===== src/rtl/pipeline_hazard_ctrl.sv =====
// Hazard control for a 5-stage pipeline: operand forwarding, load-use stalls and multi-cycle M-extension stalls.
// Define HAZARD_MD_EN to build in the multiply/divide stall path (MD_BUSY/MD_DONE states).
module pipeline_hazard_ctrl #(
    parameter int AW       = 5,
    parameter int LOAD_BUB = 1,
    parameter int MD_LAT   = 32
) (
    input  logic          clk,
    input  logic          rst,
    input  logic          reg_wrM,
    input  logic          reg_wrW,
    input  logic [1:0]    wb_selE,
    input  logic [AW-1:0] raddr1D,
    input  logic [AW-1:0] raddr2D,
    input  logic [AW-1:0] raddr1E,
    input  logic [AW-1:0] raddr2E,
    input  logic [AW-1:0] waddrE,
    input  logic [AW-1:0] waddrM,
    input  logic [AW-1:0] waddrW,
    input  logic          br_taken,
    input  logic          md_startE,
    output logic          stallF,
    output logic          stallD,
    output logic          stallE,
    output logic          flushD,
    output logic          flushE,
    output logic          flushM,
    output logic [1:0]    forwardAE,
    output logic [1:0]    forwardBE,
    output logic          md_busy
);

    localparam int MAXC = (LOAD_BUB > MD_LAT) ? LOAD_BUB : MD_LAT;
    localparam int CW   = $clog2(MAXC) + 1;

    typedef enum logic [1:0] {
        IDLE     = 2'd0,
        LD_STALL = 2'd1
`ifdef HAZARD_MD_EN
        ,
        MD_BUSY  = 2'd2,
        MD_DONE  = 2'd3
`endif
    } state_t;

    state_t          state_q, state_d;
    logic [CW-1:0]   cnt_q, cnt_d;
    logic            load_use;

`ifndef HAZARD_MD_EN
    logic unused_md;
    assign unused_md = md_startE;
`endif

    function automatic logic [1:0] fwd_sel(
        input logic [AW-1:0] ra,
        input logic          wr_m,
        input logic [AW-1:0] wa_m,
        input logic          wr_w,
        input logic [AW-1:0] wa_w
    );
        logic [1:0] sel;
        sel = 2'b01;
        if (ra != '0) begin
            if (wr_m && (wa_m == ra))
                sel = 2'b00;
            else if (wr_w && (wa_w == ra))
                sel = 2'b10;
        end
        return sel;
    endfunction

    assign forwardAE = fwd_sel(raddr1E, reg_wrM, waddrM, reg_wrW, waddrW);
    assign forwardBE = fwd_sel(raddr2E, reg_wrM, waddrM, reg_wrW, waddrW);

    assign load_use = (wb_selE == 2'b10) && (waddrE != '0) &&
                      ((raddr1D == waddrE) || (raddr2D == waddrE));

    always_ff @(posedge clk or negedge rst) begin
        if (!rst) begin
            state_q <= IDLE;
            cnt_q   <= '0;
        end else begin
            state_q <= state_d;
            cnt_q   <= cnt_d;
        end
    end

    // The entry cycle is the first stall cycle, so the counter holds the stall cycles still owed.
    always_comb begin
        state_d = state_q;
        cnt_d   = cnt_q;
        stallF  = 1'b0;
        stallD  = 1'b0;
        stallE  = 1'b0;
        flushD  = 1'b0;
        flushE  = 1'b0;
        flushM  = 1'b0;
        md_busy = 1'b0;
        case (state_q)
            IDLE
`ifdef HAZARD_MD_EN
            , MD_DONE
`endif
            : begin
                state_d = IDLE;
                cnt_d   = '0;
                if (br_taken) begin
                    flushD = 1'b1;
                    flushE = 1'b1;
                end
`ifdef HAZARD_MD_EN
                else if (md_startE && (state_q == IDLE)) begin
                    stallF  = 1'b1;
                    stallD  = 1'b1;
                    stallE  = 1'b1;
                    flushM  = 1'b1;
                    md_busy = 1'b1;
                    state_d = MD_BUSY;
                    cnt_d   = CW'(MD_LAT - 1);
                end
`endif
                else if (load_use) begin
                    stallF = 1'b1;
                    stallD = 1'b1;
                    flushE = 1'b1;
                    if (LOAD_BUB > 1) begin
                        state_d = LD_STALL;
                        cnt_d   = CW'(LOAD_BUB - 1);
                    end
                end
            end
            LD_STALL: begin
                if (br_taken) begin
                    flushD  = 1'b1;
                    flushE  = 1'b1;
                    state_d = IDLE;
                    cnt_d   = '0;
                end else begin
                    stallF = 1'b1;
                    stallD = 1'b1;
                    flushE = 1'b1;
                    cnt_d  = cnt_q - CW'(1);
                    if (cnt_q <= CW'(1)) begin
                        state_d = IDLE;
                        cnt_d   = '0;
                    end
                end
            end
`ifdef HAZARD_MD_EN
            MD_BUSY: begin
                stallF  = 1'b1;
                stallD  = 1'b1;
                stallE  = 1'b1;
                flushM  = 1'b1;
                md_busy = 1'b1;
                cnt_d   = cnt_q - CW'(1);
                if (cnt_q <= CW'(1)) begin
                    state_d = MD_DONE;
                    cnt_d   = '0;
                end
            end
`endif
            default: begin
                state_d = IDLE;
                cnt_d   = '0;
            end
        endcase
        if (!rst) begin
            stallF  = 1'b0;
            stallD  = 1'b0;
            stallE  = 1'b0;
            flushD  = 1'b0;
            flushE  = 1'b0;
            flushM  = 1'b0;
            md_busy = 1'b0;
        end
    end

endmodule

===== config.mk =====
export PLATFORM = asap7
export DESIGN_NAME = pipeline_hazard_ctrl
export DESIGN_NICKNAME = d
export VERILOG_FILES = /design/src/rtl/pipeline_hazard_ctrl.sv
export SDC_FILE = /design/constraint.sdc
export NUM_CORES = 1
export LEC_CHECK = 0
export ABC_CLOCK_PERIOD_IN_PS = 270
export BUFFER_PORTS_ARGS = -buffer_cell BUFx2_ASAP7_75t_R
export CAP_MARGIN = 15
export CORE_MARGIN = 1.2
export CORE_UTILIZATION = 43
export CORNER = WC
export DETAILED_ROUTE_END_ITERATION = 16
export PLACE_DENSITY = 0.92
export SETUP_SLACK_MARGIN = 30.0
export SLEW_MARGIN = 20
export SYNTH_ARGS = -nofsm -noshare
export SYNTH_HDL_FRONTEND = slang
export SYNTH_SLANG_ARGS = --single-unit

===== constraint.sdc =====
# times in ps, capacitances in fF
create_clock -name clk -period 270 [get_ports clk]
set_input_delay 27 -clock clk [delete_from_list [all_inputs] [get_ports clk]]
set_output_delay 27 -clock clk [all_outputs]
set_load 2 [all_outputs]

== Word level (Yosys, flattened, before mapping) ==
Cells that the tools add are included.
W data, S select, Z words.

* $lt $le $gt $ge: 1
* Add/sub/neg operators: 1
* Mux-type cells: 23
* Reductions and logical operators: 12
* Equality and inequality tests: 9

{| class="wikitable"
|+ Operators by type and width
! operator !! number
|-
| $eq A5 B5 Y1 || 6
|-
| $mux W2 || 9
|-
| $mux W6 || 3
|-
| $reduce_bool A5 Y1 || 3
|-
| $mux W1 || 9
|-
| $le A6 B1 Y1 const B || 1
|-
| $logic_and A1 B1 Y1 || 6
|-
| $sub A6 B1 Y6 const B || 1
|-
| $pmux W1 S2 || 2
|-
| $ne A3 B3 Y1 const B || 1
|-
| $eq A2 B1 Y1 const B || 1
|-
| $eq A2 B2 Y1 const B || 1
|-
| $logic_not A2 Y1 || 1
|-
| $reduce_or A2 Y1 || 1
|-
| $logic_or A1 B1 Y1 || 1
|}

* Flip-flop bits (word level): 8
* Logic and storage cells: 48
* Output and inout port bits: 11

== Longest topological paths before layout ==
Gate-level depths: netlist (run 1).

* Depth after elaboration: 7
* Gate-level depth with buffers: 5

== Worst setup path after synthesis (run 1) ==
No wires, ideal clock.

* Path kind: input-to-output
* From: input waddrE[0]
* To: output stallF
* Required time: 243.0 ps
* Path slack: 14.4 ps
* Arrival: 228.6 ps
* Path buffers: 1
* Stages on the path: 5
* Path through: XNOR2x2 AND5x1 OA21x2 AND2x2 BUFx2

* Cells in the longest elaborated chain, start to end: 7
* Elaborated cells on any way between the ends: 10
* Classes of those cells: 2 x eq/ne; 4 x mux; 4 x reduce/logical

{| class="wikitable"
|+ RTL lines
! element !! RTL line !! RTL
|-
| start, declared || 17 || <nowiki>input logic [AW-1:0] waddrE,</nowiki>
|-
| $eq A5 B5 Y1 or $reduce_bool A5 Y1 (tied branches) || 77, 76 ||
|-
| $logic_or A1 B1 Y1 or $logic_and A1 B1 Y1 (tied branches) || 77, 76 ||
|-
| $logic_and A1 B1 Y1 * || 76 || <nowiki>assign load_use = (wb_selE == 2'b10) && (waddrE != '0) &&</nowiki>
|-
| $mux W1 * (2 in a row) || n/a ||
|-
| $pmux W1 S2 * || n/a ||
|-
| $mux W1 * || n/a ||
|-
| end, declared || 22 || <nowiki>output logic stallF,</nowiki>
|}

Mark *: on every way between the ends. The rest lies on a longest branch, timed or not.

== Worst setup path after layout (run 1) ==
* From: input raddr2E[1]
* To: output forwardBE[1]

* Cells in the longest elaborated chain, start to end: 5
* Elaborated cells on any way between the ends: 8
* Classes of those cells: 2 x eq/ne; 3 x mux; 3 x reduce/logical

{| class="wikitable"
|+ RTL lines
! element !! RTL line !! RTL
|-
| start, declared || 16 || <nowiki>input logic [AW-1:0] raddr2E,</nowiki>
|-
| $eq A5 B5 Y1 || 67 || <nowiki>else if (wr_w && (wa_w == ra))</nowiki>
|-
| $logic_and A1 B1 Y1 || 67 ||
|-
| $mux W2 || 67 ||
|-
| $mux W2 || 65 || <nowiki>if (wr_m && (wa_m == ra))</nowiki>
|-
| $mux W2 * || 64 || <nowiki>if (ra != '0) begin</nowiki>
|-
| end, declared || 29 || <nowiki>output logic [1:0] forwardBE,</nowiki>
|}

Marked as above.

==> summary.txt, run 1 <==
Critical path class -> primary input to primary output
Startpoint of the worst hold path -> br_taken
Die W -> 6.83 um
Number of global-route vias before repair -> 1,051
Largest family of logic cells by synthesized area -> XOR/XNOR gates
FFs & Latches -> 0
Slew @ Worst Pin -> 44.1 ps
Hold/Removal Path Class -> primary input to primary output
Leakage power -> 223 nW
Gate power share -> 100.0%
Slew Limit Fails -> 0
Fin util -> 91.8%
Hold slack final -> 135 ps
Adder-cell area share of the yosys netlist -> 0%
Crit path cell chain -> BUFx12f -> OR5x1 -> OA211x2 -> AND3x1 -> BUFx3
Pint -> 0.0000306 W
Worst-path fanout max -> 3
WL per Instance -> 2.28 um
Library cells used by synthesis -> 27
Die footprint -> 46.7 sq um
Ports -> 54
# port buffers -> 49
Register Area -> 0 sq um
Failing checks -> negative setup slack
Area Overhead vs Synth -> 92.3%
Share of post-route cells with drive strength above 1 -> 73.3%
Maximum clock frequency -> 3610 MHz
DRT iter0 DRCs -> 9
Avg Cell Area, Syn -> 0.114 sq um
Worst path bufs/invs -> 2
Row Count -> 15
Clock Power Share -> 0%
Gr ovfl total -> 0
Status -> finished, violations left
Ant. Diodes -> 0
Initial cell density of the core -> 47.7%
All-Layer GR Usage -> 8.46%
Slowest stage cell on the critical path -> OR5x1
TritonRoute pass-1 iters -> 4
Top delay family on crit path -> simple AND/OR/NAND/NOR gates
Final HPWL DP -> 234 um
Final setup TNS -> -22.8 ps
Setup violators final -> 6
Largest net degree at the start of global routing -> 5
Peak supply drop -> 1.03 mV
Total power -> 0.0000479 W
Post-Syn Instances -> 74
Chip Height -> 6.83 um
Cell Count, Final, Fillers Out -> 161
Pwr/cell area -> 2940 mW/mm^2
Switching Share -> 35.6%
MaxCap Viol Count -> 0
Residual DRC -> 0
Tcrit/Tclk final -> 103%
Post-synthesis xor/xnor area fraction -> 41.9%
CP Launch Type -> primary input
CP Launch Point -> raddr2E[1]
Final wirelength -> 367 um
RSZ-0062 raised after global routing -> yes
Final Critical Period -> 277 ps
Psw -> 0.0000170 W
Routed Antenna Nets -> 0
First-pass GRT wire length -> 486 um
Syn Std Cell Area -> 8.46 sq um
GPL Wtd Cong -> 0.514
Final WS setup -> -6.93 ps
Seq/Total Area, Yosys -> 0%
Required @ worst endpoint -> 243 ps
Vias -> 1,036
Core Region -> 17.7 sq um
Cts-stage hold buffer count -> 0
M3 wire length -> 182 um
Crit end category -> primary output
DR vias/cell -> 6.43
Flop pwr share -> 0%
Post-Place Cells -> 160
Clock buffers -> 0
Wl on M2 -> 110 um
Simple-Gate Fraction of Synth Area -> 30.0%
Final Hold Viols -> 0
# fillers -> 56
Slew headroom -> 86.2%
CP max stage delay -> 78 ps
Compound-cell area share of the yosys netlist -> 19.0%
Post-layout nets -> 176
Crit path DAT -> 250 ps
Synthesis Warnings -> 1
M4 WL -> 31 um
-- cells by family (layout without fill, tap and decap cells) --
group                     count (synthesis)  after routing
AOI/OAI and AO/OA                        13             13
xor gates and xnor gates                 22             22
buffers and inverters                    14             69
other                                     1              3
and+or+nand+nor                          24             24
-- layer usage --
layer,GRT usage (%),vias to the layer above,share of wire (%)
M1,-,367,-
M2,16.8,537,30
M3,17.7,92,50
M4,2.19,40,8.4
M5,4.31,0,11
M6,0,0,0
M7,0,-,0
-- cell type report --
class | count | area, sq um | area share (%)
multi-input cells | 59 | 7.98 | 49.1
well taps | 30 | 0.875 | 5.38
tie cells | 3 | 0.131 | 0.807
inverters | 10 | 0.452 | 2.78
repair buffers | 59 | 6.82 | 42.0
-- synthesized netlist by cell type --
| library cell | n | area (sq um) |
|---|---|---|
| AO22x1 | 1 | 0.131 |
| BUFx2 | 4 | 0.292 |
| NAND2x1 | 2 | 0.175 |
| AO21x1 | 1 | 0.0875 |
| AOI22x1 | 2 | 0.292 |
| NOR2x1 | 1 | 0.0875 |
| OR4x2 | 1 | 0.117 |
| XOR2x1 | 1 | 0.175 |
| OA211x2 | 1 | 0.117 |
| TIELOx1 | 1 | 0.0437 |
| OA222x2 | 1 | 0.175 |
| AND3x1 | 1 | 0.0875 |
| OA21x2 | 3 | 0.306 |
| INVx1 | 10 | 0.437 |
| OR4x1 | 2 | 0.204 |
| XNOR2x2 | 20 | 3.21 |
| AND2x2 | 5 | 0.437 |
| AOI21x1 | 1 | 0.117 |
| NAND3x1 | 1 | 0.160 |
| OAI21x1 | 2 | 0.233 |
| AO221x1 | 1 | 0.146 |
| OR2x2 | 2 | 0.175 |
| AND4x1 | 3 | 0.306 |
| NOR3x1 | 2 | 0.321 |
| XOR2x2 | 1 | 0.160 |
| OR5x1 | 2 | 0.233 |
| AND5x1 | 2 | 0.233 |
-- path summary, 6_finish.rpt --
| kind | to | slack (ps) | cells after the start |
|---|---|---|---|
| worst min-delay path | flushD | 135 | 3 |
| worst max-delay path | forwardBE[1] | -7 | 5 |
-- placed cells by master, fill, tap and decap left out, types with 3 or more instances in the layout --
cell     instances
BUFx2           26
XNOR2x2         20
BUFx3           12
INVx1            9
BUFx6f           9
BUFx12f          8
AND2x2           4
BUFx4f           4
OA21x2           3
AND4x1           3
TIELOx1          3
-- power groups by stage --
stage               logic [W]  registers, W  clock network [W]
finish              0.0000479             0                  0
global placement    0.0000364             0                  0
floorplan           0.0000216             0                  0
CTS                 0.0000437             0                  0
detailed placement  0.0000370             0                  0
global route        0.0000492             0                  0
-- tightest hold or removal path: cells and delay by family --
kind | cells | cell delay (ps)
buffers and inverters | 2 | 52
and+or+nand+nor | 1 | 29
-- repair_timing --
| item | 4_1_cts | 5_1_grt |
|---|---|---|
| setup endpoints to repair | 7 | 7 |
| setup buffers | 1 | 0 |
| gates resized for setup | 64 | 11 |
| pin swaps | 25 | 12 |
-- through the flow --
stage | area [sq um] | setup slack [ps]
final | 16.3 | -6.93
after global routing | 16.3 | -10.2
after CTS | 15.6 | -4.76
after detailed placement | 13.5 | -27.8
after global placement | 13.5 | -26.4
after floorplan | 8.68 | 26.0
(Power assumes the default switching activity.)
==> inputs of run 2 (changes only) <==
--- a/config.mk
+++ b/config.mk
@@ -5,11 +5,14 @@
 export SDC_FILE = /design/constraint.sdc
 export NUM_CORES = 1
 export LEC_CHECK = 0
+export ABC_AREA = 1
 export ABC_CLOCK_PERIOD_IN_PS = 270
 export BUFFER_PORTS_ARGS = -buffer_cell BUFx2_ASAP7_75t_R
 export CAP_MARGIN = 15
+export CELL_PAD_IN_SITES_DETAIL_PLACEMENT = 1
+export CELL_PAD_IN_SITES_GLOBAL_PLACEMENT = 1
 export CORE_MARGIN = 1.2
-export CORE_UTILIZATION = 43
+export CORE_UTILIZATION = 34
 export CORNER = WC
 export DETAILED_ROUTE_END_ITERATION = 16
 export PLACE_DENSITY = 0.92
==> run 2 against run 1 <==
Against the previous run:
- largest cell class unchanged
- the run still ends with negative setup slack unresolved
- synthesized cell count is 46% higher
- via count increased by 7.5%
- critical path type unchanged
- highest routed layer unchanged
- die area grew 49%
==> summary.txt, run 2 <==
Most frequent cells in the layout -> XOR2x2, BUFx2, BUFx6f
Required @ worst endpoint -> 243 ps
Cts-stage hold buffer count -> 0
RSZ-0062 raised after global routing -> yes
Design Area, Final -> 20.7 sq um
Maximum clock frequency -> 3650 MHz
Die W -> 8.34 um
Clock buffers -> 0
Routed Antenna Nets -> 0
# port buffers -> 49
Flop pwr share -> 0%
Area Overhead vs Synth -> 72.9%
Gr ovfl total -> 0
Failing checks -> negative setup slack
Slew Limit Fails -> 0
Chip Height -> 8.34 um
Avg Cell Area, Syn -> 0.111 sq um
Share of post-route cells with drive strength above 1 -> 65.2%
TritonRoute pass-1 iters -> 2
Vias -> 1,114
Pint -> 0.0000383 W
Final WS setup -> -3.88 ps
CP max stage delay -> 51 ps
Crit end category -> primary output
Crit path cell chain -> BUFx12f -> XNOR2x2 -> NAND2x1 -> NOR3x1 -> OAI21x1 -> NOR2x1 -> BUFx3
Ant. Diodes -> 0
Cell Area, Placed -> 16.9 sq um
WL per Instance -> 1.96 um
Slowest stage cell on the critical path -> XNOR2x2
Row Count -> 21
Syn Std Cell Area -> 12.0 sq um
Final Critical Period -> 274 ps
# fillers -> 253
Post-layout nets -> 206
Post-Place Cells -> 202
Final Hold Viols -> 0
Slew @ Worst Pin -> 45.7 ps
Hold/Removal Path Class -> primary input to primary output
GPL Wtd Cong -> 0.468
FFs & Latches -> 0
Hold slack final -> 121 ps
Area contributors post-synth -> XOR2x2, XNOR2x2, NOR2x1
Top delay family on crit path -> simple AND/OR/NAND/NOR gates
Startpoint of the worst hold path -> br_taken
CP Launch Type -> primary input
Hold endpoint -> stallF
Leakage power -> 274 nW
Seq/Total Area, Yosys -> 0%
Library cells used by synthesis -> 24
DRT iter0 DRCs -> 16
Psw -> 0.0000223 W
Synth cell count leaders -> XOR2x2, INVx1, NOR2x1, OR3x1, XNOR2x2
Residual DRC -> 0
Worst Hold Path Cells -> 3
Area of the multi-input gates -> 10.8 sq um
Switching Share -> 36.6%
Most common cell in the netlist -> XOR2x2
Ports -> 54
Worst-path fanout max -> 3
Setup violators final -> 2
DR vias/cell -> 5.49
Core Region -> 33.4 sq um
Final wirelength -> 397 um
Tcrit/Tclk final -> 101%
Cell Count, Final, Fillers Out -> 203
Largest net degree at the start of global routing -> 7
Worst path bufs/invs -> 2
First-pass GRT wire length -> 583 um
Pwr/cell area -> 2940 mW/mm^2
Post-Syn Instances -> 108
Crit path DAT -> 247 ps
Register Area -> 0 sq um
Die footprint -> 69.5 sq um
Clock Power Share -> 0%
Slew headroom -> 85.7%
Top-area cell type share of the netlist area -> 26.8%
All-Layer GR Usage -> 6.62%
Yosys top cell by area -> XOR2x2
Critical path class -> primary input to primary output
Peak supply drop -> 1.50 mV
Leading cell type in the layout, fill and taps excluded -> XOR2x2
MaxCap Viol Count -> 0
Status -> finished, violations left
Final HPWL DP -> 289 um
Number of global-route vias before repair -> 1,212
Initial cell density of the core -> 35.9%
Gate power share -> 100.0%
Synthesis Warnings -> 1
==> run 2: changes by cell type after synthesis, sizes merged, moves of 3 or more <==
cell	delta
NAND2	+6
AND2	-4
OR3	+9
NOR2	+11
INV	+7
OR4	-3
OAI21	+3
XOR2	+19
XNOR2	-11
==> run 2: power by group through the flow <==
stage	clock network (W)	logic (W)	registers (W)
2_1_floorplan	0	0.0000315	0
3_3_place_gp	0	0.0000463	0
3_5_place_dp	0	0.0000472	0
4_1_cts	0	0.0000572	0
5_1_grt	0	0.0000634	0
6_report	0	0.0000609	0
==> run 2: per-stage QoR <==
stage | TNS [ps] | utilization (%) | setup slack [ps] | power, W
after floorplan | 0 | - | 22.3 | 0.0000315
after global placement | -18.6 | 50.8 | -8.59 | 0.0000463
after detailed placement | -44.6 | 50.8 | -17.5 | 0.0000472
after CTS | 0 | 59.7 | 0.731 | 0.0000572
after global routing | -24.1 | 62.1 | -12.5 | 0.0000634
final | -6.84 | 62.1 | -3.88 | 0.0000609
==> run 2: cell families (layout without fill, tap and decap cells) <==
kind of cell	after synthesis	in the layout	synth area share (%)
and+or+nand+nor	38	38	31.9
buffers and inverters	23	74	10.6
other	1	3	0.365
AOI/OAI and AO/OA	16	16	16.9
xor gates and xnor gates	30	30	40.3
==> run 2: worst max path at each step <==
stage,cells after the start,from,slack [ps],end
final,7,waddrE[2],-4,stallD
after global routing,7,waddrE[2],-12,stallD
after CTS,7,waddrE[4],0.7,stallD
after detailed placement,7,waddrE[0],-18,stallD
after global placement,7,waddrE[0],-9,stallD
after floorplan,6,waddrE[0],22,stallF
==> run 2: cell type report <==
cell class	count	area share [%]
repair buffers	57	36.8
well taps	42	5.91
inverters	17	4.50
multi-input cells	84	52.1
tie cells	3	0.633
==> run 2: layer usage <==
metal / up-vias / GRT usage (%) / wire, um
M5: 0 / 2.30 / 29
M4: 35 / 1.56 / 27
M7: - / 0 / 0
M3: 62 / 16.2 / 221
M1: 444 / - / -
M2: 573 / 11.6 / 118
M6: 0 / 0 / 0
==> run 2: worst min-delay path: stages <==
cell and delay, ps:
BUFx2 21, NOR2x1 15, BUFx3 30
==> run 2: what timing repair did <==
action / 4_1_cts / 5_1_grt
pin swaps: 48 / 17
setup buffers: 1 / 0
gates resized for setup: 100 / 15
setup endpoints to repair: 7 / 7
==> inputs of run 3 (changes only) <==
--- a/config.mk
+++ b/config.mk
@@ -11,6 +11,7 @@
 export CAP_MARGIN = 15
 export CELL_PAD_IN_SITES_DETAIL_PLACEMENT = 1
 export CELL_PAD_IN_SITES_GLOBAL_PLACEMENT = 1
+export CORE_ASPECT_RATIO = 0.75
 export CORE_MARGIN = 1.2
 export CORE_UTILIZATION = 34
 export CORNER = WC
==> run 3 against run 2 <==
Against the previous run:
- the flow still finishes with violations (negative setup slack)
- global-route usage increased by 0.75 points
- non-clock buffer count unchanged
- total power rose by 2.1%
- final cell count decreased by 3.0%
- first-iteration DRC count is 31% lower
- largest cell class unchanged
- highest routed layer unchanged
==> summary.txt, run 3 (synthesis gave the netlist of run 2 again) <==
Status -> finished, violations left
Failing checks -> negative setup slack
Crit end category -> primary output
Cell Area, Placed -> 16.6 sq um
Psw -> 0.0000229 W
GPL Wtd Cong -> 0.513
M3 wire length -> 232 um
Critical path class -> primary input to primary output
CP Depth -> 7
First-pass GRT wire length -> 656 um
Row Count -> 18
Clock buffers -> 0
Hold slack final -> 121 ps
Residual DRC -> 0
Hold endpoint -> stallF
M4 WL -> 22 um
Cts-stage hold buffer count -> 0
Worst Hold Path Cells -> 3
Fin util -> 62.6%
Number of global-route vias before repair -> 1,300
Register Area -> 0 sq um
FFs & Latches -> 0
MaxCap Viol Count -> 0
DRT iter0 DRCs -> 11
Most frequent cells in the layout -> XOR2x2, BUFx2, BUFx6f
Final wirelength -> 449 um
Final HPWL DP -> 310 um
Share of post-route cells with drive strength above 1 -> 65.8%
Slew headroom -> 85.4%
Core Region -> 33.1 sq um
Tcrit/Tclk final -> 100%
Post-layout nets -> 206
Slowest stage cell on the critical path -> XNOR2x2
# fillers -> 247
All-Layer GR Usage -> 7.36%
CP max stage delay -> 54 ps
Flop pwr share -> 0%
Die W -> 9.26 um
Gate power share -> 100.0%
Crit path DAT -> 244 ps
Initial cell density of the core -> 36.2%
Routed Antenna Nets -> 0
Ant. Diodes -> 0
CP Launch Type -> primary input
RSZ-0062 raised after global routing -> yes
Pint -> 0.0000391 W
Maximum clock frequency -> 3690 MHz
Ports -> 54
Area Overhead vs Synth -> 72.7%
Required @ worst endpoint -> 243 ps
Worst path bufs/invs -> 2
Total power -> 0.0000622 W
Gr ovfl total -> 0
Final Hold Viols -> 0
Peak supply drop -> 0.651 mV
TritonRoute pass-1 iters -> 2
Slew @ Worst Pin -> 46.7 ps
Startpoint of the worst hold path -> br_taken
Slew Limit Fails -> 0
Vias -> 1,138
Design Area, Final -> 20.7 sq um
Leakage power -> 280 nW
Final Critical Period -> 271 ps
Worst-path fanout max -> 2
Chip Height -> 7.54 um
Top delay family on crit path -> simple AND/OR/NAND/NOR gates
WL per Instance -> 2.28 um
Wl on M2 -> 151 um
Clock Power Share -> 0%
# port buffers -> 49
Switching Share -> 36.8%
Setup violators final -> 2
Hold/Removal Path Class -> primary input to primary output
Largest net degree at the start of global routing -> 7
Crit path cell chain -> BUFx2 -> XNOR2x2 -> NAND2x1 -> NOR3x1 -> OAI21x1 -> NOR2x1 -> BUFx3
Final WS setup -> -0.922 ps
Leading cell type in the layout, fill and taps excluded -> XOR2x2
Die footprint -> 69.8 sq um
DR vias/cell -> 5.78
Pwr/cell area -> 3000 mW/mm^2
==> run 3: routing by layer <==
metal,global-route usage [%],share of wire (%),up-vias
M7,0,0,-
M6,0,0,0
M5,3.70,9.4,0
M4,1.33,4.9,43
M3,16.6,52,72
M2,13.9,34,580
M1,-,-,443
==> run 3: how the worst max path moves through the flow <==
stage / endpoint / start
floorplan: stallF / waddrE[0]
global placement: stallD / waddrE[0]
detailed placement: stallD / waddrE[0]
CTS: stallD / waddrE[2]
global route: stallD / raddr2D[2]
finish: stallD / raddr2D[2]
==> run 3: layout make-up <==
type	instances	area, sq um	area share [%]
inverters	17	1.01	4.86
multi-input cells	84	10.8	52.0
well taps	36	1.05	5.07
tie cells	3	0.131	0.634
repair buffers	57	7.76	37.5
==> run 3: metrics by stage <==
stage                     setup WS, ps  cells  setup TNS, ps
after floorplan                   22.3    110              0
after global placement           -9.32    195          -22.9
after detailed placement         -14.3    195          -34.4
after CTS                         2.63    197              0
after global routing             -8.27    197          -16.2
final                           -0.922    197          -1.56
==> run 3: worst min-delay path, stage by stage <==
cell and delay (ps):
BUFx2 21, NOR2x1 15, BUFx3 30
==> run 3: timing repair <==
action	in CTS	in global routing
pin swaps	41	24
gates resized for setup	103	22
setup buffers	2	0
endpoints found under the setup margin	7	7
==> run 3: power groups by stage <==
stage / logic, W / registers (W) / clock network (W)
detailed placement: 0.0000470 / 0 / 0
CTS: 0.0000578 / 0 / 0
global placement: 0.0000459 / 0 / 0
floorplan: 0.0000315 / 0 / 0
finish: 0.0000622 / 0 / 0
global route: 0.0000647 / 0 / 0
